## src/rtl/cpu_pkg.sv

```systemverilog
// Shared constants, state encoding and helpers for the Hack-style CPU sequencer.
package cpu_pkg;

  localparam int unsigned WORD_W    = 16;
  localparam int unsigned ADDR_W    = 15;
  localparam int unsigned ALU_CTL_W = 9;
  localparam int unsigned JMP_W     = 3;
  localparam int unsigned STATE_W   = 3;

  // Instruction field positions
  localparam int unsigned CINSTR_BIT = 15;
  localparam int unsigned ALU_HI     = 14;
  localparam int unsigned ALU_LO     = 6;
  localparam int unsigned A_BIT      = 12;
  localparam int unsigned DEST_A     = 5;
  localparam int unsigned DEST_D     = 4;
  localparam int unsigned DEST_M     = 3;

  // Jump bit positions within instr[2:0]
  localparam int unsigned JMP_LT = 2;
  localparam int unsigned JMP_EQ = 1;
  localparam int unsigned JMP_GT = 0;

  typedef logic [STATE_W-1:0] state_t;

  localparam state_t ST_IDLE  = 3'd0;
  localparam state_t ST_FETCH = 3'd1;
  localparam state_t ST_LOAD  = 3'd2;
  localparam state_t ST_EXEC  = 3'd3;
  localparam state_t ST_STORE = 3'd4;

  // Pending data-memory write captured in EXEC and replayed in STORE
  typedef struct packed {
    logic [ADDR_W-1:0] addr;
    logic [WORD_W-1:0] data;
  } store_t;

  // 15-bit program counter increment, wraps 0x7FFF -> 0x0000
  function automatic logic [ADDR_W-1:0] pc_inc(input logic [ADDR_W-1:0] p);
    return p + ADDR_W'(1);
  endfunction

endpackage

```

## src/rtl/cpu_jump_cond.sv

```systemverilog
// Jump resolution from the ALU flags and the instruction's jump field.
module cpu_jump_cond
  import cpu_pkg::*;
(
  input  logic [JMP_W-1:0] jump,
  input  logic             zr,
  input  logic             ng,
  output logic             take
);

  // lt / eq / gt terms OR-ed together
  assign take = (jump[JMP_LT] & ng) |
                (jump[JMP_EQ] & zr) |
                (jump[JMP_GT] & ~ng & ~zr);

endmodule

```

## src/rtl/cpu_sequencer.sv

```systemverilog
// Multi-cycle control core: fetch, optional M load, execute, optional M store.
module cpu_sequencer
  import cpu_pkg::*;
(
  input  logic                 clk,
  input  logic                 rst_n,
  input  logic                 run,
  output logic [ADDR_W-1:0]    pc,
  output logic                 imem_req,
  output logic [ADDR_W-1:0]    imem_addr,
  input  logic                 imem_ack,
  input  logic [WORD_W-1:0]    imem_data,
  output logic                 dmem_rd,
  output logic                 dmem_wr,
  output logic [ADDR_W-1:0]    dmem_addr,
  output logic [WORD_W-1:0]    dmem_wdata,
  input  logic [WORD_W-1:0]    dmem_rdata,
  input  logic                 dmem_ack,
  output logic [WORD_W-1:0]    alu_x,
  output logic [WORD_W-1:0]    alu_y,
  output logic [ALU_CTL_W-1:0] alu_instruction,
  input  logic [WORD_W-1:0]    alu_out,
  input  logic                 alu_zr,
  input  logic                 alu_ng
);

  state_t            state_q, state_n;
  logic [ADDR_W-1:0] pc_q, pc_n;
  logic [WORD_W-1:0] a_q, a_n;
  logic [WORD_W-1:0] d_q, d_n;
  logic [WORD_W-1:0] m_q, m_n;
  logic [WORD_W-1:0] instr_q, instr_n;
  store_t            store_q, store_n;
  logic              take;
  state_t            boundary;

  cpu_jump_cond u_jump (
    .jump (instr_q[JMP_W-1:0]),
    .zr   (alu_zr),
    .ng   (alu_ng),
    .take (take)
  );

  // State register
  always_ff @(posedge clk or negedge rst_n) begin
    if (!rst_n) state_q <= ST_IDLE;
    else        state_q <= state_n;
  end

  // Architectural and staging registers
  always_ff @(posedge clk or negedge rst_n) begin
    if (!rst_n) begin
      pc_q    <= '0;
      a_q     <= '0;
      d_q     <= '0;
      m_q     <= '0;
      instr_q <= '0;
      store_q <= '0;
    end else begin
      pc_q    <= pc_n;
      a_q     <= a_n;
      d_q     <= d_n;
      m_q     <= m_n;
      instr_q <= instr_n;
      store_q <= store_n;
    end
  end

  // Where an instruction ends: continue fetching or park
  assign boundary = run ? ST_FETCH : ST_IDLE;

  // Next-state and register update decode
  always_comb begin
    state_n = state_q;
    pc_n    = pc_q;
    a_n     = a_q;
    d_n     = d_q;
    m_n     = m_q;
    instr_n = instr_q;
    store_n = store_q;
    case (state_q)
      ST_IDLE: begin
        if (run) state_n = ST_FETCH;
      end
      ST_FETCH: begin
        if (imem_ack) begin
          instr_n = imem_data;
          state_n = (imem_data[CINSTR_BIT] && imem_data[A_BIT]) ? ST_LOAD : ST_EXEC;
        end
      end
      ST_LOAD: begin
        if (dmem_ack) begin
          m_n     = dmem_rdata;
          state_n = ST_EXEC;
        end
      end
      ST_EXEC: begin
        if (!instr_q[CINSTR_BIT]) begin
          a_n     = {1'b0, instr_q[ADDR_W-1:0]};
          pc_n    = pc_inc(pc_q);
          state_n = boundary;
        end else begin
          // Store address and jump target both come from A before writeback
          store_n = '{addr: a_q[ADDR_W-1:0], data: alu_out};
          if (instr_q[DEST_A]) a_n = alu_out;
          if (instr_q[DEST_D]) d_n = alu_out;
          pc_n    = take ? a_q[ADDR_W-1:0] : pc_inc(pc_q);
          state_n = instr_q[DEST_M] ? ST_STORE : boundary;
        end
      end
      ST_STORE: begin
        if (dmem_ack) state_n = boundary;
      end
      default: state_n = ST_IDLE;
    endcase
  end

  // Port decode from registered state
  assign pc              = pc_q;
  assign imem_req        = (state_q == ST_FETCH);
  assign imem_addr       = pc_q;
  assign dmem_rd         = (state_q == ST_LOAD);
  assign dmem_wr         = (state_q == ST_STORE);
  assign dmem_addr       = (state_q == ST_STORE) ? store_q.addr : a_q[ADDR_W-1:0];
  assign dmem_wdata      = store_q.data;
  assign alu_x           = d_q;
  assign alu_y           = instr_q[A_BIT] ? m_q : a_q;
  assign alu_instruction = instr_q[ALU_HI:ALU_LO];

endmodule

```

## config.mk

```make
export PLATFORM = ihp-sg13g2
export DESIGN_NAME = cpu_sequencer
export DESIGN_NICKNAME = d
export VERILOG_FILES = /design/src/rtl/cpu_pkg.sv /design/src/rtl/cpu_jump_cond.sv /design/src/rtl/cpu_sequencer.sv
export SDC_FILE = /design/constraint.sdc
export NUM_CORES = 1
export LEC_CHECK = 0
export BUFFER_PORTS_ARGS = -buffer_cell sg13g2_buf_2
export CAP_MARGIN = 20
export CORE_AREA = 20 20 199 149
export DETAILED_ROUTE_END_ITERATION = 12
export DIE_AREA = 0 0 219 169
export PLACE_DENSITY = 0.74
export SLEW_MARGIN = 30
export SYNTH_ARGS = -nofsm -noshare
export SYNTH_HDL_FRONTEND = slang
export SYNTH_SLANG_ARGS = --single-unit
```

## constraint.sdc

```tcl
create_clock -name clk -period 1.4 [get_ports clk]
set_clock_uncertainty 0.2 [all_clocks]
set_input_delay 0.28 -clock clk [delete_from_list [all_inputs] [get_ports clk]]
set_output_delay 0.28 -clock clk [all_outputs]
set_load 0.02 [all_outputs]
```

**Word-level counts from Yosys, hierarchy flattened**

Cells that the tools add are included.

- Bits in registers: 113
- Output and inout bits: 105
- Logic and storage cells: 49

- Add/sub/neg operators: 1
- Equality and inequality tests: 9
- Muxes and demuxes: 15
- Bitwise gates (word level): 8
- Reduce and logical (&&, ||, !) cells: 8

Operators by type and width:

| operator | count |
|---|---|
| 16-bit 2-to-1 mux | 3 |
| 15-bit 2-to-1 mux | 3 |
| 3-bit 2-to-1 mux | 6 |
| 15-bit by 1-bit adder with 15-bit output, second input constant | 1 |
| 3-bit case mux with 5 select lines | 1 |
| 2-bit AND reduction | 4 |
| 3-bit by 2-bit equality test with 1-bit output, second input constant | 2 |
| 2-bit by 1-bit != test with 1-bit output, second input constant | 3 |
| 1-bit bitwise AND | 4 |
| 2-bit != test, second input constant | 2 |
| 4-bit AND reduction | 1 |
| 3-bit by 1-bit equality test with 1-bit output, second input constant | 1 |
| 3-bit equality test, second input constant | 1 |
| 3-bit logical NOT | 1 |
| 3-bit AND reduction | 1 |
| 1-bit 2-to-1 mux | 2 |
| 1-bit NOT | 2 |
| 1-bit OR | 2 |
| 1-bit logical AND | 1 |

**Logic depth before layout (Yosys ltp)**

Gate-level depths: netlist (run 1).

- Depth in word-level cells: 6
- Gate-level depth with buffers: 9
- Gate-level depth less buffers: 5

**Cells and area by module**

A second synthesis (run 1) with hierarchy kept.

- Cells, all modules: 496
- Area, all modules: 10109.6 sq um

Modules (own cells, without submodules):

| module | times used | cells an instance | area an instance (sq um) | sequential area each (sq um) |
|---|---|---|---|---|
| cpu_sequencer | 1 | 493 | 10080.6 | 5535.7 |
| cpu_jump_cond | 1 | 3 | 29.0 | 0.0 |

**Least setup slack after synthesis (run 1)**

Ideal clock, no wire load.

- Kind: register to register
- From: reg state_q[1]
- To: reg m_q[10]
- Data arrival time: 1129 ps
- Path slack: -51 ps
- Stages on the path, launching flop included: 7
- Clock period less this slack: 1451 ps
- Cells stage by stage: dfrbpq_1 inv_1 nor3_1 and2_1 buf_4 buf_4 mux2_1

- Cells in the longest elaborated chain, start to end: 2

RTL lines:

| item | RTL line | source |
|---|---|---|
| start: declaration | cpu_sequencer.sv:27 | `state_t state_q, state_n;` |
| start signal: assignment | cpu_sequencer.sv:47 | `else state_q <= state_n;` |
| 3-bit by 2-bit equality test with 1-bit output | n/a |  |
| net dmem_rd | cpu_sequencer.sv:13 | `output logic dmem_rd,` |
| 2-bit AND reduction (no line) | n/a |  |
| end signal: assignment | cpu_sequencer.sv:63 | `m_q <= m_n;` |
| end: declaration | cpu_sequencer.sv:31 | `logic [WORD_W-1:0] m_q, m_n;` |

The timed path passes the listed nets, and every way through them passes these cells.
A chain may end at the register's enable or synchronous reset.

**Final worst setup path (run 1)**

- From: reg state_q[1]
- To: out dmem_addr[0]

- Cells in the longest elaborated chain, start to end: 2

RTL lines:

| item | RTL line | source |
|---|---|---|
| 3-bit equality test | cpu_sequencer.sv:124 | `assign dmem_addr = (state_q == ST_STORE) ? store_q.addr : a_q[ADDR_W-1:0];` |
| 15-bit 2-to-1 mux | cpu_sequencer.sv:124 |  |
| end: declaration | cpu_sequencer.sv:15 | `output logic [ADDR_W-1:0] dmem_addr,` |

Every way passes these cells.

==> results of run 1 <==
repair_timing:
action	in CTS	in global routing
endpoints found under the hold margin	73	0
setup buffers	7	30
pin swaps	4	11
hold buffers	51	0
setup endpoints to repair	38	117
resized for setup	43	65
routing by layer:
| layer | vias up | share of wire | wire [µm] | global-route usage |
|---|---|---|---|---|
| Metal3 | 110 | 0.45 | 11300 | 0.146 |
| Metal2 | 2175 | 0.53 | 13400 | 0.219 |
| Metal5 | - | 0.00075 | 19 | 0 |
| Metal1 | 2411 | - | - | - |
| Metal4 | 2 | 0.027 | 685 | 0 |
flip-flops by register name, indices dropped and copies added, names as in the netlist:
name	cells
a_q	16
alu_x	16
dmem_wdata	16
instr_q	16
m_q	16
imem_addr	15
store_q	15
state_q	3
logic make-up (layout without fill, tap and decap cells):
family | after synthesis | in the layout
flip-flops | 113 | 113
multiplexers | 108 | 108
buffers and inverters | 99 | 419
AND/OR/NAND/NOR | 97 | 97
AO/OA/AOI/OAI | 82 | 82
critical path: cells and delay by family (launching register included):
kind / cells / cell delay (ns)
buffers and inverters: 3 / 0.31
DFF: 1 / 0.19
muxes: 1 / 0.16
and+or+nand+nor: 1 / 0.13
Yosys cell counts, drive strengths merged:
cell and n:
and4 1, and2 10, nand2b 4, inv 27
nor3 9, or2 1, a221oi 1, nand2 38
nand4 3, nor2b 6, nor4 4, o21ai 48
dfrbpq 113, mux2 108, buf 72, a22oi 14
nand3 5, nor2 11, and3 2, a21o 2
a21oi 17, nand3b 3
final timing paths:
kind / startpoint / to
setup / recovery: state_q[1]$_DFFE_PN0P_ / dmem_addr[0]
hold / removal: dmem_ack / state_q[2]$_DFFE_PN0P_
setup reg to reg: state_q[0]$_DFFE_PN0P_ / store_q[18]$_DFFE_PN0P_
hold reg to reg: instr_q[5]$_DFFE_PN0P_ / a_q[5]$_DFFE_PN0P_
max in group asynchronous: rst_n / imem_addr[7]$_DFFE_PN0P_
min in group asynchronous: rst_n / m_q[11]$_DFFE_PN0P_
final cells by class:
cell class | count | area share
Inverter | 27 | 0.0109
Timing Repair Buffer | 328 | 0.260
Multi-Input combinational cell | 287 | 0.249
Sequential cell | 113 | 0.373
Clock inverter | 15 | 0.00549
Clock buffer | 49 | 0.101
metrics by stage:
stage	hold slack [ns]	cells	worst slack, ns	setup TNS, ns	power, W
3_5_place_dp	0.102	669	-0.116	-1.06	0.0128
5_1_grt	0.0577	819	-0.290	-13.58	0.0193
3_3_place_gp	0.0869	669	-0.0787	-0.644	0.0126
2_1_floorplan	0.0769	499	-0.00296	-0.0296	0.0107
6_report	0.0651	819	-0.229	-8.59	0.0185
4_1_cts	0.0325	790	-0.252	-4.82	0.0179
power breakdown:
group | internal [W] | switching (W) | total, W
clock network | 0.00341 | 0.00134 | 0.00475
logic | 0.00329 | 0.00316 | 0.00645
registers | 0.00653 | 0.000740 | 0.00727
total | 0.0132 | 0.00523 | 0.0185
==> metrics.txt, run 1 <==
status=finished with violations; failing checks=max-fanout violations, negative setup slack; min setup slack post-route=-0.229 ns; Routed WL=25400 µm; Synth area leaders=dfrbpq_1, mux2_1, o21ai_1; Starting Density=0.446; Largest stage delay, worst path=about 0.19 ns; main combinational cell family by area after synthesis=multiplexers; min Tclk post-route=between 1.5 and 2 ns; share of layout cells above drive strength 1=0.386; Post-Syn Area=9940 µm²; GRT Overall Usage=0.0891; number of core rows=33; fmax=614 MHz; R2R cell count=10; Slew Limit Headroom=0.909; max-fanout violation count=1; via count=4698; Slew Limit Fails=0; FF+latch area=5540 µm²; DRC errors left=0; CTS sink cnt=about 110; post-synthesis compound-gate area fraction=0.0786; worst-skew pair later-pin latency=0.36 ns; post-synthesis xor/xnor area fraction=0; Syn-to-layout area delta=49.5%; placed cell areas=11600 µm²; WP data required=0.92 ns; commonest non-fill, non-tap cell in the layout=buf_2; H-tree depth=5; ANT nets after route=0; Hold Path Stages=5; area leader, netlist=dfrbpq_1; Via density=5.74; 1st-iter DRT viols=203; peak fanout along the critical path=5; Max-Cap Viols=0; Die ar.=approximately 37000 µm²; antenna violations before repair=0; core footprint=22300 µm²; post-route cell area=14900 µm²; Lkg Pwr=between 600 and 700 nW; average size of a mapped cell=19.9 µm²; Arr. time, crit path=1.15 ns; Synthesis Warnings=1; Taps Inserted=0; WS Path Type=flip-flop to output pin; area of the multi-input gates=3710 µm²; crit-path most repeated cell=buf_8; area share of and/or/nand/nor cells after synthesis=0.0854; RSZ-0062 raised after global routing=yes; Final nets=861; vias in the first global route=4989; Synth cell types=29; overflow left after global routing=0; total I/O pin count=160; drt wl/cell=31.0 µm; #FFs+latches synth=between 100 and 150; Setup violations, final=97; Max VDD drop=0.0124 V; CTS tree=built; Startpoint Class=flip-flop; pwr dens=between 1000 and 1500 nW/µm²; Ant. Diodes=0; Syn Inst Count=499; routability cong.=0.579; die height=169 µm; Fin. Hold Viols=0; pin count of the biggest net entering global routing=17; mux share of post-synthesis cell area=0.197; Tcrit/Tclk final=1.16; flop2flop setup slack=-0.13 ns; CTS buffer count=49; crit path cell chain=nor3_2 -> buf_8 -> buf_8 -> mux2_1 -> buf_2; Yosys top cell area share=0.557; fill count=slightly below 1000; Critical Path Sink Type=output pin; Port Buf Inserts=159; Min-Delay Path Class=input pin to flip-flop; most frequent cells in the layout=buf_2, dfrbpq_1, mux2_1; Slowest-stage cell, CP=dfrbpq_2; Horiz. Die Dim=219 µm; Worst-Margin Slew=approximately 0.23 ns; clock-pin transition on the worst setup and hold timing paths=0.02 ns; DPL Wire Length=18500 µm; post-synthesis sequential area ratio=0.557; Synth Net Count=554; DR pass1 iterations=4; final core occ=0.667; first-pass GRT wire length=~37000 µm; clock buffer depth=3; clock root buffer master=buf_8
Power figures use the tool's default switching activity.
==> run 2: changes to the inputs <==
--- a/config.mk
+++ b/config.mk
@@ -7,10 +7,12 @@
 export LEC_CHECK = 0
 export BUFFER_PORTS_ARGS = -buffer_cell sg13g2_buf_2
 export CAP_MARGIN = 20
-export CORE_AREA = 20 20 199 149
+export CELL_PAD_IN_SITES_DETAIL_PLACEMENT = 1
+export CELL_PAD_IN_SITES_GLOBAL_PLACEMENT = 1
+export CORE_AREA = 20 20 212 158
 export DETAILED_ROUTE_END_ITERATION = 12
-export DIE_AREA = 0 0 219 169
-export PLACE_DENSITY = 0.74
+export DIE_AREA = 0 0 232 178
+export PLACE_DENSITY = 0.79
 export SLEW_MARGIN = 30
 export SYNTH_ARGS = -nofsm -noshare
 export SYNTH_HDL_FRONTEND = slang
==> run 2 against run 1 <==
Effect of this change: combinational power is 13% higher; first-iteration DRC count is 24% higher; the flow still finishes with violations (max-fanout violations, negative setup slack); maximum frequency is 3.9% lower; clock power is 1% higher; global-route usage hardly changed; power is 5.2% higher; non-clock buffer count is 2 higher.
==> metrics.txt, run 2 (synthesis results as in run 1) <==
R2R cell count=9; Die ar.=between 40000 and 50000 µm²; die height=178 µm; Startpoint Class=flip-flop; worst-skew pair later-pin latency=0.36 ns; failing checks=max-fanout violations, negative setup slack; most frequent cells in the layout=buf_2, dfrbpq_1, mux2_1; Min-Delay Path Class=input pin to asynchronous set/reset pin; post-route cell area=15300 µm²; fmax=590 MHz; overflow left after global routing=0; fill count=1505; Worst Path Buf+Inv=3; Max VDD drop=0.0144 V; clock root buffer master=buf_8; CTS tree=built; pin count of the biggest net entering global routing=17; pwr dens=about 1300 nW/µm²; Slowest-stage cell, CP=dfrbpq_2; antenna violations before repair=0; Taps Inserted=0; DPL Wire Length=roughly 20000 µm; Via density=6.05; Starting Density=0.392; Horiz. Die Dim=roughly 230 µm; drt wl/cell=37.8 µm; Lkg Pwr=roughly 700 nW; placed cell areas=11500 µm²; Routed WL=about 31000 µm; CTS sink cnt=113; RSZ-0062 raised after global routing=yes; GRT Overall Usage=0.0892; Port Buf Inserts=about 160; CP top delay family=buffers and inverters; Final TNS setup=-11.54 ns; WS Path Type=flip-flop to output pin; WP data required=between 0.9 and 1 ns; Fin. Hold Viols=0; max-fanout violation count=1; clock-pin transition on the worst setup and hold timing paths=approximately 0.03 ns; share of layout cells above drive strength 1=0.398; Critical Path Sink Type=output pin; DRC errors left=0; 1st-iter DRT viols=approximately 250; Arr. time, crit path=1.21 ns; core footprint=roughly 25000 µm²; clock buffer depth=3; Tcrit/Tclk final=1.21; DR pass1 iterations=4; Slew Limit Fails=0; min setup slack post-route=-0.294 ns; crit-path most repeated cell=buf_2; Setup violations, final=117; CTS buffer count=49; via count=roughly 5000; routability cong.=around 0.58; Worst-Margin Slew=around 0.25 ns; total I/O pin count=160; Max-Cap Viols=0; Largest stage delay, worst path=0.21 ns; number of core rows=35; Slew Limit Headroom=0.900; H-tree depth=5; Syn-to-layout area delta=54.2%; vias in the first global route=about 5200; Final nets=863; ANT nets after route=0; Ant. Diodes=0; status=finished with violations; crit path cell chain=nor3_2 -> buf_2 -> buf_8 -> mux2_1 -> buf_2; peak fanout along the critical path=4; cell count along the critical path=5; commonest non-fill, non-tap cell in the layout=buf_2; min Tclk post-route=1.69 ns; first-pass GRT wire length=41200 µm
==> run 2: per-layer routing <==
metal	up-vias	track usage	wire [µm]
Metal5	-	0	29
Metal3	117	0.142	13200
Metal2	2425	0.221	16600
Metal1	2421	-	-
Metal4	2	0.00346	1160
==> run 2: worst paths after layout <==
kind	start	slack, ns	endpoint
min in group clk	dmem_ack	0.07	m_q[15]$_DFFE_PN0P_
max in group asynchronous	rst_n	0.52	a_q[3]$_DFFE_PN0P_
max	state_q[1]$_DFFE_PN0P_	-0.29	dmem_addr[11]
min reg2reg	a_q[7]$_DFFE_PN0P_	0.11	store_q[23]$_DFFE_PN0P_
max reg2reg	state_q[0]$_DFFE_PN0P_	-0.14	alu_x[13]$_DFFE_PN0P_
min	rst_n	0.07	m_q[14]$_DFFE_PN0P_
==> run 2: per-stage QoR <==
step / instances / hold slack, ns / setup slack (ns) / power [W] / utilization
floorplan: 499 / 0.0769 / -0.00296 / 0.0107 / -
global placement: 666 / 0.0945 / -0.0367 / 0.0127 / 0.454
detailed placement: 667 / 0.106 / -0.0848 / 0.0129 / 0.454
CTS: 792 / 0.0392 / -0.273 / 0.0182 / 0.568
global route: 821 / 0.0515 / -0.362 / 0.0202 / 0.605
finish: 821 / 0.0687 / -0.294 / 0.0194 / 0.605
==> run 2: power by group <==
group	switching, W	internal, W
registers	0.000804	0.00653
logic	0.00353	0.00375
clock network	0.00139	0.00341
==> run 2: area by class of cell <==
| class | instances | area (µm²) | area share |
|---|---|---|---|
| Sequential cell | 113 | 5540 | 0.362 |
| Timing Repair Buffer | 330 | 4280 | 0.280 |
| Multi-Input combinational cell | 287 | 3760 | 0.245 |
| Clock buffer | 49 | 1500 | 0.0982 |
| Inverter | 27 | 156 | 0.0102 |
| Clock inverter | 15 | 81.6 | 0.00533 |
==> run 2: what timing repair did <==
| action | in CTS | in global routing |
|---|---|---|
| setup buffers | 12 | 30 |
| pin swaps | 8 | 24 |
| gates resized for setup | 68 | 84 |
| hold endpoints to repair | 68 | 0 |
| setup endpoints to repair | 83 | 132 |
| hold buffers | 50 | 0 |
==> run 3: changes to the inputs <==
--- a/config.mk
+++ b/config.mk
@@ -10,9 +10,11 @@
 export CELL_PAD_IN_SITES_DETAIL_PLACEMENT = 1
 export CELL_PAD_IN_SITES_GLOBAL_PLACEMENT = 1
 export CORE_AREA = 20 20 212 158
+export CTS_CLUSTER_SIZE = 6
 export DETAILED_ROUTE_END_ITERATION = 12
 export DIE_AREA = 0 0 232 178
 export PLACE_DENSITY = 0.79
+export RECOVER_POWER = 50
 export SLEW_MARGIN = 30
 export SYNTH_ARGS = -nofsm -noshare
 export SYNTH_HDL_FRONTEND = slang
==> run 3 against run 2 <==
Effect of this change: the flow still finishes with violations (max-fanout violations, negative setup slack); global-route usage unchanged; critical path depth is the same; hold slack lost 0.0043 ns; maximum frequency is 0.42% lower; sequential share of layout area grew 0.099 points; worst setup slack got worse by 0.0071 ns; utilization decreased by 0.16 points; routed wire length rose by 0.11%; largest cell class unchanged.
==> metrics.txt, run 3 (synthesis results as in run 1) <==
R2R cell count=9; Min-Delay Path Class=input pin to flip-flop; CTS tree=built; Final nets=863; Slew Limit Headroom=0.893; Lkg Pwr=roughly 700 nW; clock buffer depth=3; Critical path origin=state_q[1]$_DFFE_PN0P_; routability cong.=~0.58; Taps Inserted=0; DPL Wire Length=20000 µm; Starting Density=0.392; WP data required=just over 0.9 ns; dpl ws=-0.0848 ns; first-pass GRT wire length=41200 µm; max-fanout violation count=1; commonest non-fill, non-tap cell in the layout=buf_2; pin count of the biggest net entering global routing=17; Port Buf Inserts=about 160; Syn-to-layout area delta=53.7%; Die ar.=41300 µm²; Fin. Hold Viols=0; CTS sink cnt=113; vias in the first global route=5231; final core occ=0.603; Slew Limit Fails=0; Arr. time, crit path=1.22 ns; status=finished with violations; DR pass1 iterations=4; Worst-Margin Slew=0.269 ns; Startpoint Class=flip-flop; fmax=588 MHz; reg2reg end=alu_x[13]$_DFFE_PN0P_; 1st-iter DRT viols=a little under 300; failing checks=max-fanout violations, negative setup slack; via count=between 5000 and 6000; Ant. Diodes=0; fill count=approximately 1500; Final TNS setup=-11.95 ns; Critical Path End=dmem_addr[11]; die height=approximately 180 µm; Setup violations, final=118; RSZ-0062 raised after global routing=yes; flop2flop setup slack=-0.14 ns; Tcrit/Tclk final=1.22; share of layout cells above drive strength 1=0.390; reg2reg start=state_q[0]$_DFFE_PN0P_; overflow left after global routing=0; H-tree depth=5; min setup slack post-route=-0.302 ns; ANT nets after route=0; Max-Cap Viols=0; WS Path Type=flip-flop to output pin; number of core rows=35; clock root buffer master=buf_8; peak fanout along the critical path=4; worst-skew pair later-pin latency=0.37 ns; Horiz. Die Dim=232 µm; placed cell areas=11500 µm²; Critical Path Sink Type=output pin; most frequent cells in the layout=buf_2, dfrbpq_1, mux2_1; pwr dens=between 1000 and 1500 nW/µm²; Routed WL=between 30000 and 40000 µm; core footprint=25300 µm²; Via density=6.09; clock-pin transition on the worst setup and hold timing paths=0.03 ns; Max VDD drop=between 0.01 and 0.015 V; drt wl/cell=37.9 µm; DRC errors left=0; GRT Overall Usage=0.0892; total I/O pin count=between 150 and 200; CTS buffer count=49; post-route cell area=15300 µm²; antenna violations before repair=0; min Tclk post-route=1.70 ns
[run 3: critical path: stages, from the launching register on]
cell,delay [ns]
dfrbpq_2,0.21
nor3_2,0.16
buf_2,0.13
buf_8,0.08
mux2_1,0.16
buf_2,0.10
[run 3: layout make-up]
type | instances | area [µm²] | area share
inverters | 27 | 156 | 0.0102
multi-input cells | 287 | 3760 | 0.246
repair buffers | 330 | 4240 | 0.278
flip-flops and latches | 113 | 5540 | 0.363
clock buffers | 49 | 1500 | 0.0984
clock inverters | 15 | 81.6 | 0.00534
[run 3: what timing repair did]
item,in CTS,in global routing
pin swaps,8,24
hold buffers,50,0
setup buffers,12,30
gates resized for setup,68,84
endpoints found under the setup margin,83,132
endpoints found under the hold margin,68,0
[run 3: per-layer routing]
layer | vias up | wire length [µm] | global-route usage
Metal5 | - | 36 | 0
Metal4 | 6 | 876 | 0.00346
Metal3 | 120 | 13300 | 0.142
Metal2 | 2454 | 16900 | 0.221
Metal1 | 2421 | - | -
[run 3: worst min path at each step]
| stage | from | end | slack [ns] | cells past startpoint |
|---|---|---|---|---|
| 6_report | dmem_ack | m_q[15]$_DFFE_PN0P_ | 0.06 | 3 |
| 5_1_grt | dmem_ack | m_q[15]$_DFFE_PN0P_ | 0.05 | 3 |
| 4_1_cts | dmem_ack | state_q[2]$_DFFE_PN0P_ | 0.04 | 5 |
| 3_5_place_dp | a_q[8]$_DFFE_PN0P_ | store_q[24]$_DFFE_PN0P_ | 0.11 | 1 |
| 3_3_place_gp | instr_q[5]$_DFFE_PN0P_ | a_q[5]$_DFFE_PN0P_ | 0.09 | 2 |
| 2_1_floorplan | instr_q[5]$_DFFE_PN0P_ | a_q[5]$_DFFE_PN0P_ | 0.08 | 2 |
[run 3: report_power, final]
part,switching (W),internal (W)
combinational,0.00354,0.00375
clock,0.00139,0.00341
sequential,0.000809,0.00653
[run 3: stage by stage]
step / std cells / power [W] / hold WS, ns
floorplan: 499 / 0.0107 / 0.0769
global placement: 666 / 0.0127 / 0.0945
detailed placement: 667 / 0.0129 / 0.106
CTS: 792 / 0.0182 / 0.0392
global route: 821 / 0.0202 / 0.0518
finish: 821 / 0.0194 / 0.0644
